## src/rtl/wdt_sleep_ctrl_if.sv

```systemverilog
// Control-unit side of the watchdog / sleep sequencer: Q4 command strobes in,
// run-enable and STATUS bits out.
interface wdt_sleep_ctrl_if;
  logic       wdt_en;
  logic       clrwdt_exec;
  logic       sleep_exec;
  logic       option_exec;
  logic [5:0] option_val;
  logic       wake_req;
  logic       core_run;
  logic       wdt_reset;
  logic       to_n;
  logic       pd_n;
  logic       sleeping;

  modport master (
    output wdt_en,
    output clrwdt_exec,
    output sleep_exec,
    output option_exec,
    output option_val,
    output wake_req,
    input  core_run,
    input  wdt_reset,
    input  to_n,
    input  pd_n,
    input  sleeping
  );

  modport slave (
    input  wdt_en,
    input  clrwdt_exec,
    input  sleep_exec,
    input  option_exec,
    input  option_val,
    input  wake_req,
    output core_run,
    output wdt_reset,
    output to_n,
    output pd_n,
    output sleeping
  );
endinterface

```

## src/rtl/wdt_sleep_ctrl.sv

```systemverilog
// PIC16C5x watchdog timer, WDT prescaler, TO/PD status and SLEEP/WAKE sequencing.
// Reset is power-on only; wdt_reset_o-equivalent pulse leaves the block, never re-enters it.
module wdt_sleep_ctrl #(
  parameter int unsigned WDT_BASE    = 1024,
  parameter int unsigned WAKE_CYCLES = 16
) (
  input logic             clk_i,
  input logic             rst_i,
  wdt_sleep_ctrl_if.slave ctrl
);

  localparam logic [15:0] BaseLast = 16'(WDT_BASE - 1);
  localparam logic [7:0]  WakeLast = 8'(WAKE_CYCLES - 1);

  typedef enum logic [1:0] {
    StRun,
    StSleep,
    StWake
  } state_e;

  state_e      state_q;
  logic [6:0]  pre_q, pre_d, pre_last;
  logic [15:0] base_q, base_d;
  logic        psa_q;
  logic [2:0]  ps_q;
  logic [7:0]  wake_cnt_q;

  logic core_run_q, wdt_reset_q, to_n_q, pd_n_q, sleeping_q;
  logic in_run, cmd_clear, cmd_option, tick, wdt_hit;

  // Bits 5:4 of W at OPTION belong to TMR0 and are not used here.
  logic unused_option;
  assign unused_option = ^ctrl.option_val[5:4];

  always_comb begin
    in_run     = (state_q == StRun);
    cmd_clear  = in_run & (ctrl.clrwdt_exec | ctrl.sleep_exec);
    cmd_option = in_run & ctrl.option_exec;
    pre_last   = 7'((8'd1 << ps_q) - 8'd1);
    tick       = ~psa_q | (pre_q == pre_last);
    wdt_hit    = ctrl.wdt_en & tick & (base_q == BaseLast);

    pre_d  = pre_q;
    base_d = base_q;
    if (!ctrl.wdt_en || cmd_clear) begin
      pre_d  = '0;
      base_d = '0;
    end else begin
      if (tick) begin
        pre_d  = '0;
        base_d = wdt_hit ? '0 : base_q + 16'd1;
      end else begin
        pre_d = pre_q + 7'd1;
      end
      // Tick uses the old ratio; only partial prescaler progress is discarded.
      if (cmd_option) pre_d = '0;
    end
  end

  always_ff @(posedge clk_i) begin
    if (rst_i) begin
      pre_q  <= '0;
      base_q <= '0;
      psa_q  <= 1'b1;
      ps_q   <= 3'b111;
    end else begin
      pre_q  <= pre_d;
      base_q <= base_d;
      if (cmd_option) begin
        psa_q <= ctrl.option_val[3];
        ps_q  <= ctrl.option_val[2:0];
      end
    end
  end

  always_ff @(posedge clk_i) begin
    if (rst_i) begin
      state_q     <= StRun;
      wake_cnt_q  <= '0;
      core_run_q  <= 1'b1;
      wdt_reset_q <= 1'b0;
      to_n_q      <= 1'b1;
      pd_n_q      <= 1'b1;
      sleeping_q  <= 1'b0;
    end else begin
      wdt_reset_q <= 1'b0;
      unique case (state_q)
        StRun: begin
          // Sleep beats clear, clear beats a coincident timeout.
          if (ctrl.sleep_exec) begin
            state_q    <= StSleep;
            core_run_q <= 1'b0;
            sleeping_q <= 1'b1;
            to_n_q     <= 1'b1;
            pd_n_q     <= 1'b0;
          end else if (ctrl.clrwdt_exec) begin
            to_n_q <= 1'b1;
            pd_n_q <= 1'b1;
          end else if (wdt_hit) begin
            wdt_reset_q <= 1'b1;
            to_n_q      <= 1'b0;
          end
        end
        StSleep: begin
          if (wdt_hit || ctrl.wake_req) begin
            if (wdt_hit) begin
              wdt_reset_q <= 1'b1;
              to_n_q      <= 1'b0;
            end
            state_q    <= StWake;
            sleeping_q <= 1'b0;
            wake_cnt_q <= '0;
          end
        end
        StWake: begin
          if (wdt_hit) begin
            wdt_reset_q <= 1'b1;
            to_n_q      <= 1'b0;
          end
          if (wake_cnt_q == WakeLast) begin
            state_q    <= StRun;
            core_run_q <= 1'b1;
          end else begin
            wake_cnt_q <= wake_cnt_q + 8'd1;
          end
        end
        default: begin
          state_q    <= StRun;
          core_run_q <= 1'b1;
          sleeping_q <= 1'b0;
        end
      endcase
    end
  end

  assign ctrl.core_run  = core_run_q;
  assign ctrl.wdt_reset = wdt_reset_q;
  assign ctrl.to_n      = to_n_q;
  assign ctrl.pd_n      = pd_n_q;
  assign ctrl.sleeping  = sleeping_q;

endmodule

```

## src/flat_wrapper.sv

```systemverilog
// flat-port wrapper written by rule: the top's interface ports become plain ports
module wdt_sleep_ctrl_flat 
#(
  parameter int unsigned WDT_BASE    = 1024,
  parameter int unsigned WAKE_CYCLES = 16
)
  (clk_i, rst_i, ctrl_wdt_en, ctrl_clrwdt_exec, ctrl_sleep_exec, ctrl_option_exec, ctrl_option_val, ctrl_wake_req, ctrl_core_run, ctrl_wdt_reset, ctrl_to_n, ctrl_pd_n, ctrl_sleeping);
  wdt_sleep_ctrl_if ctrl_i ();
  input logic clk_i;
  input logic rst_i;
  input wire logic [$bits(ctrl_i.wdt_en)-1:0] ctrl_wdt_en;
  input wire logic [$bits(ctrl_i.clrwdt_exec)-1:0] ctrl_clrwdt_exec;
  input wire logic [$bits(ctrl_i.sleep_exec)-1:0] ctrl_sleep_exec;
  input wire logic [$bits(ctrl_i.option_exec)-1:0] ctrl_option_exec;
  input wire logic [$bits(ctrl_i.option_val)-1:0] ctrl_option_val;
  input wire logic [$bits(ctrl_i.wake_req)-1:0] ctrl_wake_req;
  output wire logic [$bits(ctrl_i.core_run)-1:0] ctrl_core_run;
  output wire logic [$bits(ctrl_i.wdt_reset)-1:0] ctrl_wdt_reset;
  output wire logic [$bits(ctrl_i.to_n)-1:0] ctrl_to_n;
  output wire logic [$bits(ctrl_i.pd_n)-1:0] ctrl_pd_n;
  output wire logic [$bits(ctrl_i.sleeping)-1:0] ctrl_sleeping;
  assign ctrl_i.wdt_en = ctrl_wdt_en;
  assign ctrl_i.clrwdt_exec = ctrl_clrwdt_exec;
  assign ctrl_i.sleep_exec = ctrl_sleep_exec;
  assign ctrl_i.option_exec = ctrl_option_exec;
  assign ctrl_i.option_val = ctrl_option_val;
  assign ctrl_i.wake_req = ctrl_wake_req;
  assign ctrl_core_run = ctrl_i.core_run;
  assign ctrl_wdt_reset = ctrl_i.wdt_reset;
  assign ctrl_to_n = ctrl_i.to_n;
  assign ctrl_pd_n = ctrl_i.pd_n;
  assign ctrl_sleeping = ctrl_i.sleeping;
  wdt_sleep_ctrl #(.WDT_BASE(WDT_BASE), .WAKE_CYCLES(WAKE_CYCLES)) u_core (.clk_i(clk_i), .rst_i(rst_i), .ctrl(ctrl_i));
endmodule
```

## config.mk

```make
export PLATFORM = ihp-sg13g2
export DESIGN_NAME = wdt_sleep_ctrl_flat
export DESIGN_NICKNAME = d
export VERILOG_FILES = /design/src/rtl/wdt_sleep_ctrl_if.sv /design/src/rtl/wdt_sleep_ctrl.sv /design/src/flat_wrapper.sv
export SDC_FILE = /design/constraint.sdc
export NUM_CORES = 1
export LEC_CHECK = 0
export ABC_AREA = 1
export BUFFER_PORTS_ARGS = -buffer_cell sg13g2_buf_2
export CAP_MARGIN = 30
export CELL_PAD_IN_SITES_DETAIL_PLACEMENT = 1
export CELL_PAD_IN_SITES_GLOBAL_PLACEMENT = 2
export CORE_MARGIN = 24
export CORE_UTILIZATION = 38
export DETAILED_ROUTE_END_ITERATION = 6
export PLACE_DENSITY_LB_ADDON = 0.1
export SLEW_MARGIN = 20
export SYNTH_ARGS = -nofsm -noshare
export SYNTH_HDL_FRONTEND = slang
export SYNTH_SLANG_ARGS = --single-unit
```

## constraint.sdc

```tcl
create_clock -name clk_i -period 1.74 [get_ports clk_i]
set_clock_uncertainty 0.15 [all_clocks]
set_input_delay 0.522 -clock clk_i [delete_from_list [all_inputs] [get_ports clk_i]]
set_output_delay 0.522 -clock clk_i [all_outputs]
set_load 0.02 [all_outputs]
```

==> results of run 1 <==
power by group through the flow:
| stage | Clock (mW) | Sequential (mW) | Combinational (mW) |
|---|---|---|---|
| after floorplan | 0 | 1.34 | 0.0654 |
| after global placement | 0 | 1.34 | 0.104 |
| after detailed placement | 0 | 1.34 | 0.104 |
| after CTS | 0.457 | 1.33 | 0.105 |
| after global routing | 0.499 | 1.33 | 0.120 |
| final | 0.435 | 1.33 | 0.103 |
per-stage QoR:
stage / std cells / hold WS (ps) / utilization
final: 356 / 150.9 / 0.4635
after global routing: 356 / 182.3 / 0.4635
after CTS: 353 / 154.4 / 0.4614
after detailed placement: 338 / 129.8 / 0.4452
after global placement: 338 / 133.6 / 0.4452
after floorplan: 318 / 121.7 / -
cells in the mapped netlist, types with 2 or more instances:
cell type	number
nor4_1	2
buf_1	4
inv_1	36
inv_2	3
nor2b_2	2
nand2b_1	8
a21oi_1	29
nand2_2	7
nor3_2	3
nor2_1	28
nor2b_1	4
nand4_1	6
dfrbpq_1	42
xnor2_1	3
and2_1	3
nor2_2	4
nand2_1	39
nand3_1	19
nor3_1	15
o21ai_1	15
final cells by class:
cell class | instances | area (um2) | area share
Sequential cell | 42 | 2058 | 0.4397
Clock inverter | 6 | 32.66 | 0.006979
Inverter | 40 | 228.6 | 0.04886
Clock buffer | 9 | 130.6 | 0.02792
Multi-Input combinational cell | 190 | 1695 | 0.3622
Tie cell | 42 | 304.8 | 0.06514
Timing Repair Buffer | 27 | 230.4 | 0.04924
worst min-delay path by stage:
stage / end
2_1_floorplan: u_core.base_q[7]$_SDFFE_PP0P_
3_3_place_gp: u_core.ctrl.to_n$_SDFFE_PP1P_
3_5_place_dp: u_core.ctrl.to_n$_SDFFE_PP1P_
4_1_cts: u_core.ctrl.to_n$_SDFFE_PP1P_
5_1_grt: u_core.ctrl.sleeping$_SDFFE_PP0P_
6_report: u_core.ctrl.to_n$_SDFFE_PP1P_
worst max-delay path: stages (launching register included):
cell and delay, ps:
dfrbpq_1 240, nand2_2 80, nor3_2 70, nand4_1 120, nor3_2 140, nand3_1 150
nor3_2 210, nand3_1 140, nand2_1 60, nand2_1 60, nor2b_2 40
flip-flops by register name, summed over array words and instances (netlist names):
name and cells:
u_core.base_q 16, u_core.wake_cnt_q 8, u_core.pre_q 7, u_core.ps_q 3
u_core.state_q 2, u_core.ctrl.core_run 1, u_core.ctrl.pd_n 1, u_core.ctrl.sleeping 1
u_core.ctrl.to_n 1, u_core.ctrl.wdt_reset 1, u_core.psa_q 1
per-layer routing:
layer | vias up | GRT usage
Metal3 | 4 | 0.07451
Metal2 | 780 | 0.1128
Metal1 | 1049 | -
Metal4 | 0 | 0
Metal5 | - | 0
logic make-up after synthesis:
family	synth area share
flip-flops	0.5122
XOR/XNOR	0.01084
buffers and inverters	0.06414
AO/OA/AOI/OAI	0.1025
other	0.001807
AND/OR/NAND/NOR	0.3085
what timing repair did:
item / CTS / global route
setup endpoints to repair: 0 / 1
setup buffers: 0 / 3
endpoints found under the hold margin: 0 / 0
resized for setup: 0 / 0
==> impl_metrics.py, run 1 <==
metrics = {
    "status": {
        "outcome": "finished, final reports clean",
    },
    "global_route": {
        "grt_pass1_wl_mm": 11.66,
        "antenna_found_initial": 0,
        "grt_start_max_net_pins": 9,
        "grt-ovfl-total": 0,
        "grtUsageTotal": 0.04576,
        "grt_pass1_vias": 2055,
    },
    "die": {
        "die-area_um2": 22750,
        "initial_core_util": 0.3979,
        "die_w_um": 150.8,
        "die_y_um": 150.8,
        "num_tap_cells": 0,
        "core_um2": 10100,
        "rows": 26,
        "io_pins": 18,
    },
    "final_layout": {
        "num-fill-cells": 753,
        "nets": 365,
        "diodes": 0,
        "area_growth_pct": 16.49,
        "most-common-layout-cells": "inv_1, dfrbpq_1, tiehi, nand2_1, a21oi_1",
        "final_layout_size_suffix_gt1_frac": 0.1292,
        "fin_area_um2": 4679,
    },
    "yosys": {
        "synth_area_um2": 4017,
        "synth.largest_area_cell": "dfrbpq_1",
        "dominantRegCellSynth": "dfrbpq_1",
        "synth.distinct_cells": 25,
        "yosys_warnings": 1,
        "yosysSeqAreaShare": 0.5122,
        "syn_inst": 277,
        "syn_area_per_cell_um2": 14.50,
        "synth_top_area_share": 0.5122,
        "yosys-top-cells-area": "dfrbpq_1, nand2_1, a21oi_1, nor2_1, inv_1",
        "ys_ff_latch": 42,
    },
    "route": {
        "top_layer_used": "Metal4",
        "ant_nets": 0,
        "routed-via-count": 1833,
        "first_pass_iters": 4,
        "wl_metal3_mm": 3.057,
        "routed_wl_mm": 6.675,
        "drcViolationCount": 0,
        "wl_per_cell_um": 18.75,
        "wl_metal2_mm": 3.595,
        "vias_per_cell": 5.149,
        "wl_metal4_um": 22,
        "dr.first_iter.drc_count": 126,
    },
    "clock_network": {
        "h-tree-depth": 3,
        "clkSinkCount": 42,
        "cts_root_buf": "buf_4",
        "clk_pin_slew_worst_paths_ps": 50,
        "cts_hold_buf": 0,
        "clk_latency_ps": 230,
        "clockBufferDepth": 2,
        "cts_tree": "built",
        "numCtsBuffers": 9,
    },
    "worst_setup_path": {
        "startpoint_type": "flip-flop",
        "timing.critical_path.from": "u_core.base_q[1]$_SDFFE_PP0P_",
        "endpoint": "u_core.base_q[15]$_SDFFE_PP0P_",
        "r2r_start": "u_core.base_q[1]$_SDFFE_PP0P_",
        "worstPathArrival_ps": 1540,
        "critical_path_class": "flip-flop to flip-flop",
        "cp_max_fo": 6,
        "critPathRequiredTime_ps": 1710,
        "rr_endpoint": "u_core.base_q[15]$_SDFFE_PP0P_",
        "end_kind": "flip-flop",
        "r2r_slack_ps": 170,
        "r2r_cells": 10,
    },
    "pwr": {
        "seqPwrFrac": 0.711,
        "vdd_drop_max_mv": 3.427,
        "power_frac_comb": 0.055,
        "clockPowerShare": 0.233,
        "intPower_mw": 1.548,
        "power.density_nw_per_um2": 398.4,
        "power.net_switching_mw": 0.3162,
        "totalPowerFinal_mw": 1.864,
        "p_leak_nw": 314.2,
        "switching_share": 0.1696,
    },
    "timing": {
        "worst_pin_slew_ps": 200.1,
        "rsz0062_at_grt": "false",
        "fin_ws_ps": 169.5,
        "min_period_over_period": 0.9026,
        "finalHoldViolCount": 0,
        "fin_setup_tns_ps": 0,
        "max_slew_margin": 0.9202,
        "finalSetupViolCount": 0,
        "fmax_ghz": 0.6367,
        "drv_fanout": 0,
        "slew_viol_final": 0,
        "fin_crit_ps": 1571,
    },
    "place": {
        "pre_cts_ws_ps": 59.98,
        "dpl.hpwl_mm": 5.243,
        "post_dp_cell_area_um2": 4494,
        "port_buffers": 15,
        "place_congestion": 0.4707,
    },
    "flow_run": {
        "drv_cap": 0,
    },
    "min_path": {
        "holdCritStartpoint": "u_core.ctrl.to_n$_SDFFE_PP1P_",
        "hold_class": "flip-flop to flip-flop",
        "whs_path_depth": 2,
    },
}
No activity file was read; power rests on OpenSTA's default activity.
==> run 2: changes to the inputs <==
--- a/config.mk
+++ b/config.mk
@@ -13,7 +13,7 @@
 export CORE_MARGIN = 24
 export CORE_UTILIZATION = 38
 export DETAILED_ROUTE_END_ITERATION = 6
-export PLACE_DENSITY_LB_ADDON = 0.1
+export PLACE_DENSITY = 0.76
 export SLEW_MARGIN = 20
 export SYNTH_ARGS = -nofsm -noshare
 export SYNTH_HDL_FRONTEND = slang
==> impl_metrics.py, run 2 (synthesized netlist as in run 1, its figures left out) <==
metrics = {
    "clock_network": {
        "clkSinkCount": 42,
        "clk_latency_ps": 230,
        "cts_hold_buf": 0,
        "cts_tree": "built",
        "h-tree-depth": 3,
        "numCtsBuffers": 9,
        "clockBufferDepth": 2,
        "cts_root_buf": "buf_4",
        "clk_pin_slew_worst_paths_ps": 50,
    },
    "final_layout": {
        "largest-register": "u_core.base_q",
        "diodes": 0,
        "nets": 368,
        "largest_reg_flops": 16,
        "final_layout_size_suffix_gt1_frac": 0.1393,
        "reg_top3": "u_core.base_q (16), u_core.wake_cnt_q (8), u_core.pre_q (7)",
        "area_growth_pct": 17.43,
        "most-common-layout-cells": "inv_1, tiehi, dfrbpq_1, nand2_1, a21oi_1",
        "fin_area_um2": 4717,
    },
    "die": {
        "core_um2": 10100,
        "num_tap_cells": 0,
        "die-area_um2": 22750,
        "initial_core_util": 0.3979,
        "die_w_um": 150.8,
        "die_y_um": 150.8,
        "rows": 26,
        "io_pins": 18,
    },
    "worst_setup_path": {
        "critical_path_class": "flip-flop to flip-flop",
        "rr_endpoint": "u_core.base_q[14]$_SDFFE_PP0P_",
        "critPathRequiredTime_ps": 1710,
        "max_stage_delay_ps": 250,
        "path_delay_family": "simple AND/OR/NAND/NOR gates",
        "r2r_cells": 13,
        "startpoint_type": "flip-flop",
        "cp_max_fo": 6,
        "r2r_slack_ps": 190,
        "crit_path_frequent_cell": "a21oi_1",
        "crit_slowest_cell": "dfrbpq_1",
        "path_buf_inv": 4,
        "r2r_start": "u_core.ps_q[0]$_SDFFE_PP1P_",
        "worstPathArrival_ps": 1520,
        "end_kind": "flip-flop",
        "cp_cell_sequence": "inv_1, a21oi_1, nor2b_1, a21oi_1, nand3_1, nand2_2, buf_2, inv_4, nor3_2, buf_2, nand2_1, a21oi_1, and2_1",
    },
    "route": {
        "routed_wl_mm": 6.929,
        "wl_metal3_mm": 3.191,
        "wl_metal2_mm": 3.736,
        "dr.first_iter.drc_count": 89,
        "wl_metal4_um": 0,
        "first_pass_iters": 4,
        "drcViolationCount": 0,
        "ant_nets": 0,
        "vias_per_cell": 5.111,
        "routed-via-count": 1835,
        "wl_per_cell_um": 19.30,
    },
    "pwr": {
        "power.density_nw_per_um2": 395.7,
        "switching_share": 0.1677,
        "power.net_switching_mw": 0.3131,
        "p_leak_nw": 318.0,
        "clockPowerShare": 0.230,
        "vdd_drop_max_mv": 2.095,
        "power_frac_comb": 0.059,
        "intPower_mw": 1.553,
        "seqPwrFrac": 0.711,
    },
    "global_route": {
        "grt_start_max_net_pins": 9,
        "grt_pass1_wl_mm": 11.43,
        "antenna_found_initial": 0,
        "grt_pass1_vias": 2049,
        "grt-ovfl-total": 0,
        "grtUsageTotal": 0.04508,
    },
    "timing": {
        "slew_viol_final": 0,
        "finalSetupViolCount": 0,
        "fmax_ghz": 0.6439,
        "worst_pin_slew_ps": 186.3,
        "finalHoldViolCount": 0,
        "fin_crit_ps": 1553,
        "min_period_over_period": 0.8925,
        "drv_fanout": 0,
        "max_slew_margin": 0.9257,
        "rsz0062_at_grt": "false",
        "fin_setup_tns_ps": 0,
    },
    "min_path": {
        "whs_path_depth": 2,
        "holdCritStartpoint": "u_core.ctrl.to_n$_SDFFE_PP1P_",
        "hold_class": "flip-flop to flip-flop",
        "min_to": "u_core.ctrl.to_n$_SDFFE_PP1P_",
    },
    "place": {
        "dpl.hpwl_mm": 5.348,
        "place_congestion": 0.4619,
        "port_buffers": 15,
        "post_dp_cell_area_um2": 4489,
    },
    "flow_run": {
        "drv_cap": 0,
    },
    "status": {
        "outcome": "finished, final reports clean",
    },
}
run 2: changes by cell type in the layout (fill, tap and decap cells not counted), sizes merged:
cell	previous run	this run
buf	36	39
run 2: metal layers:
metal / GRT usage / up-vias
Metal5: 0 / -
Metal4: 0 / 0
Metal3: 0.07641 / 2
Metal2: 0.1073 / 784
Metal1: - / 1049
run 2: what timing repair did:
action,4_1_cts,5_1_grt
setup endpoints to repair,0,6
gates resized for setup,0,1
setup buffers,0,6
run 2: worst max-delay path by stage:
stage | end | cells past startpoint | slack (ps) | from
global route | u_core.base_q[14]$_SDFFE_PP0P_ | 13 | 8 | u_core.ps_q[0]$_SDFFE_PP1P_
CTS | u_core.base_q[15]$_SDFFE_PP0P_ | 12 | 100 | u_core.ps_q[1]$_SDFFE_PP1P_
finish | u_core.base_q[14]$_SDFFE_PP0P_ | 13 | 190 | u_core.ps_q[0]$_SDFFE_PP1P_
global placement | u_core.wake_cnt_q[4]$_SDFFE_PP0P_ | 9 | 70 | ctrl_wdt_en
floorplan | u_core.base_q[10]$_SDFFE_PP0P_ | 7 | 270 | ctrl_sleep_exec
detailed placement | u_core.wake_cnt_q[6]$_SDFFE_PP0P_ | 9 | 70 | ctrl_wdt_en
run 2: metrics by stage:
step | power, mW | hold slack (ps) | util | setup WS, ps | instances
floorplan | 1.409 | 121.7 | - | 274.8 | 318
global placement | 1.449 | 133.1 | 0.4446 | 73.08 | 338
detailed placement | 1.449 | 132.5 | 0.4446 | 71.66 | 338
CTS | 1.884 | 150.4 | 0.4608 | 96.54 | 353
global route | 1.948 | 178.0 | 0.4673 | 8.091 | 359
finish | 1.867 | 147.8 | 0.4673 | 187.0 | 359
run 2: worst min-delay path: cells and delay by family, from the launching register on:
family,cells,cell delay [ps]
flops,1,180
compound gates,1,50
buf+inv,1,30
run 2: layout make-up:
cell class                      instances  area [um2]
Fill cell                             730        5378
Sequential cell                        42        2059
Multi-Input combinational cell        190        1695
Tie cell                               42       304.8
Timing Repair Buffer                   30       266.7
Inverter                               40       228.6
Clock buffer                            9       130.6
Clock inverter                          6       32.66
run 2: power by group through the flow:
stage	registers [mW]	clock network, mW	logic [mW]
final	1.33	0.430	0.110
after CTS	1.33	0.453	0.105
after global routing	1.33	0.494	0.127
after floorplan	1.34	0	0.0654
after detailed placement	1.34	0	0.105
after global placement	1.34	0	0.106
==> run 3: changes to the inputs <==
--- a/config.mk
+++ b/config.mk
@@ -6,13 +6,13 @@
 export NUM_CORES = 1
 export LEC_CHECK = 0
 export ABC_AREA = 1
-export BUFFER_PORTS_ARGS = -buffer_cell sg13g2_buf_2
 export CAP_MARGIN = 30
 export CELL_PAD_IN_SITES_DETAIL_PLACEMENT = 1
 export CELL_PAD_IN_SITES_GLOBAL_PLACEMENT = 2
 export CORE_MARGIN = 24
-export CORE_UTILIZATION = 38
+export CORE_UTILIZATION = 40
 export DETAILED_ROUTE_END_ITERATION = 6
+export DONT_BUFFER_PORTS = 1
 export PLACE_DENSITY = 0.76
 export SLEW_MARGIN = 20
 export SYNTH_ARGS = -nofsm -noshare
==> impl_metrics.py, run 3 (synthesized netlist as in run 1, its figures left out) <==
metrics = {
    "place": {
        "dpl.hpwl_mm": 5.204,
        "post_dp_cell_area_um2": 4342,
        "place_inst": 321,
        "pre_cts_ws_ps": 140.1,
        "place_congestion": 0.4612,
        "port_buffers": 0,
    },
    "worst_setup_path": {
        "end_kind": "flip-flop",
        "critPathRequiredTime_ps": 1700,
        "crit_path_frequent_cell": "nand2_1",
        "cp_cell_sequence": "inv_1, nand2_1, nand2_1, nand2_1, nand2_1, nor2_1, nand3_1, nand2_2, buf_1, nand2_1, nor3_2, and2_1, a21oi_1",
        "path_delay_family": "simple AND/OR/NAND/NOR gates",
        "worstPathArrival_ps": 1510,
        "r2r_cells": 13,
        "rr_endpoint": "u_core.ctrl.to_n$_SDFFE_PP1P_",
        "path_buf_inv": 2,
        "cp_max_fo": 5,
        "critical_path_class": "flip-flop to flip-flop",
        "r2r_start": "u_core.pre_q[0]$_SDFF_PP0_",
        "startpoint_type": "flip-flop",
        "crit_slowest_cell": "dfrbpq_1",
        "r2r_slack_ps": 190,
        "max_stage_delay_ps": 240,
    },
    "timing": {
        "rsz0062_at_grt": "false",
        "finalHoldViolCount": 0,
        "finalSetupViolCount": 0,
        "max_slew_margin": 0.9295,
        "fin_ws_ps": 188.4,
        "fin_setup_tns_ps": 0,
        "drv_fanout": 0,
        "fmax_ghz": 0.6445,
        "slew_viol_final": 0,
        "worst_pin_slew_ps": 176.7,
        "fin_crit_ps": 1552,
        "min_period_over_period": 0.8917,
    },
    "clock_network": {
        "clk_pin_slew_worst_paths_ps": 40,
        "cts_root_buf": "buf_4",
        "numCtsBuffers": 9,
        "clkSinkCount": 42,
        "clockBufferDepth": 2,
        "cts_tree": "built",
        "h-tree-depth": 3,
        "clk_latency_ps": 230,
    },
    "route": {
        "wl_metal4_um": 15,
        "wl_metal2_mm": 3.739,
        "wl_per_cell_um": 19.96,
        "dr.first_iter.drc_count": 100,
        "ant_nets": 0,
        "first_pass_iters": 4,
        "routed_wl_mm": 6.747,
        "vias_per_cell": 5.302,
        "routed-via-count": 1792,
        "drcViolationCount": 0,
        "wl_metal3_mm": 2.992,
    },
    "die": {
        "io_pins": 18,
        "die_y_um": 148.2,
        "die-area_um2": 21970,
        "core_um2": 9435,
        "num_tap_cells": 0,
        "die_w_um": 148.2,
        "initial_core_util": 0.4258,
        "rows": 25,
    },
    "final_layout": {
        "final_layout_size_suffix_gt1_frac": 0.1065,
        "reg_top3": "u_core.base_q (16), u_core.wake_cnt_q (8), u_core.pre_q (7)",
        "layout.cells.non_filler": 338,
        "most-common-layout-cells": "inv_1, tiehi, dfrbpq_1, nand2_1, a21oi_1",
        "area_growth_pct": 12.78,
        "num-fill-cells": 681,
        "fin_area_um2": 4531,
        "diodes": 0,
        "largest-register": "u_core.base_q",
        "largest_reg_flops": 16,
        "nets": 347,
    },
    "global_route": {
        "grt-ovfl-total": 0,
        "grt_pass1_wl_mm": 11.34,
        "antenna_found_initial": 0,
        "grt_start_max_net_pins": 18,
        "grtUsageTotal": 0.04581,
        "grt_pass1_vias": 1965,
    },
    "status": {
        "outcome": "finished, final reports clean",
    },
    "pwr": {
        "p_leak_nw": 287.1,
        "totalPowerFinal_mw": 1.846,
        "power.density_nw_per_um2": 407.4,
        "vdd_drop_max_mv": 2.177,
    },
    "min_path": {
        "whs_path_depth": 2,
        "hold_class": "flip-flop to flip-flop",
        "min_to": "u_core.base_q[7]$_SDFFE_PP0P_",
        "holdCritStartpoint": "u_core.base_q[7]$_SDFFE_PP0P_",
    },
    "flow_run": {
        "drv_cap": 0,
    },
}
run 3: cell count changes in the layout (fill, tap and decap cells not counted):
cell / change
nor3_1: -1
dfrbpq_1: -1
dfrbpq_2: +1
buf_1: -5
buf_2: -15
nor3_2: +1
buf_8: -1
run 3: area by class of cell:
class,instances,area (um2),area share
clock buffer,9,130.6,0.02883
inverter,40,228.6,0.05046
multi-input combinational,190,1702,0.3757
sequential,42,2061,0.4549
timing repair buffer,9,70.76,0.01562
tie,42,304.8,0.06728
clock inverter,6,32.66,0.007209
run 3: worst max path at each step:
| stage | cells after the start | end | slack, ps | from |
|---|---|---|---|---|
| floorplan | 7 | u_core.base_q[10]$_SDFFE_PP0P_ | 270 | ctrl_sleep_exec |
| CTS | 12 | u_core.base_q[15]$_SDFFE_PP0P_ | 120 | u_core.ps_q[0]$_SDFFE_PP1P_ |
| global route | 14 | u_core.base_q[7]$_SDFFE_PP0P_ | 20 | u_core.pre_q[0]$_SDFF_PP0_ |
| detailed placement | 12 | u_core.base_q[15]$_SDFFE_PP0P_ | 140 | u_core.ps_q[0]$_SDFFE_PP1P_ |
| global placement | 12 | u_core.base_q[15]$_SDFFE_PP0P_ | 130 | u_core.ps_q[0]$_SDFFE_PP1P_ |
| finish | 13 | u_core.ctrl.to_n$_SDFFE_PP1P_ | 190 | u_core.pre_q[0]$_SDFF_PP0_ |
run 3: through the flow:
step	hold slack, ps	util
2_1_floorplan	121.7	-
4_1_cts	157.3	0.4775
3_3_place_gp	139.9	0.4602
3_5_place_dp	142.9	0.4602
6_report	152.1	0.4802
5_1_grt	173.4	0.4802
run 3: timing repair:
action                                 in CTS  in global routing
endpoints found under the hold margin       0                  0
setup endpoints to repair                   0                  4
hold buffers                                0                  0
setup buffers                               0                  2
gates resized for setup                     0                  3
run 3: tightest hold or removal path: stages (launching register included):
cell	delay [ps]
dfrbpq_1	190
a21oi_1	50
nor2_1	30
run 3: metal layers:
layer,vias to the layer above,GRT usage,share of wire
Metal1,1012,-,-
Metal4,0,0,0.0022
Metal3,6,0.07502,0.44
Metal2,774,0.1123,0.55
Metal5,-,0,0
run 3: report_power, final:
part           switching (mW)  internal (mW)  total [mW]
sequential             0.0182           1.31        1.33
clock                   0.229          0.200       0.429
combinational          0.0583         0.0251      0.0834
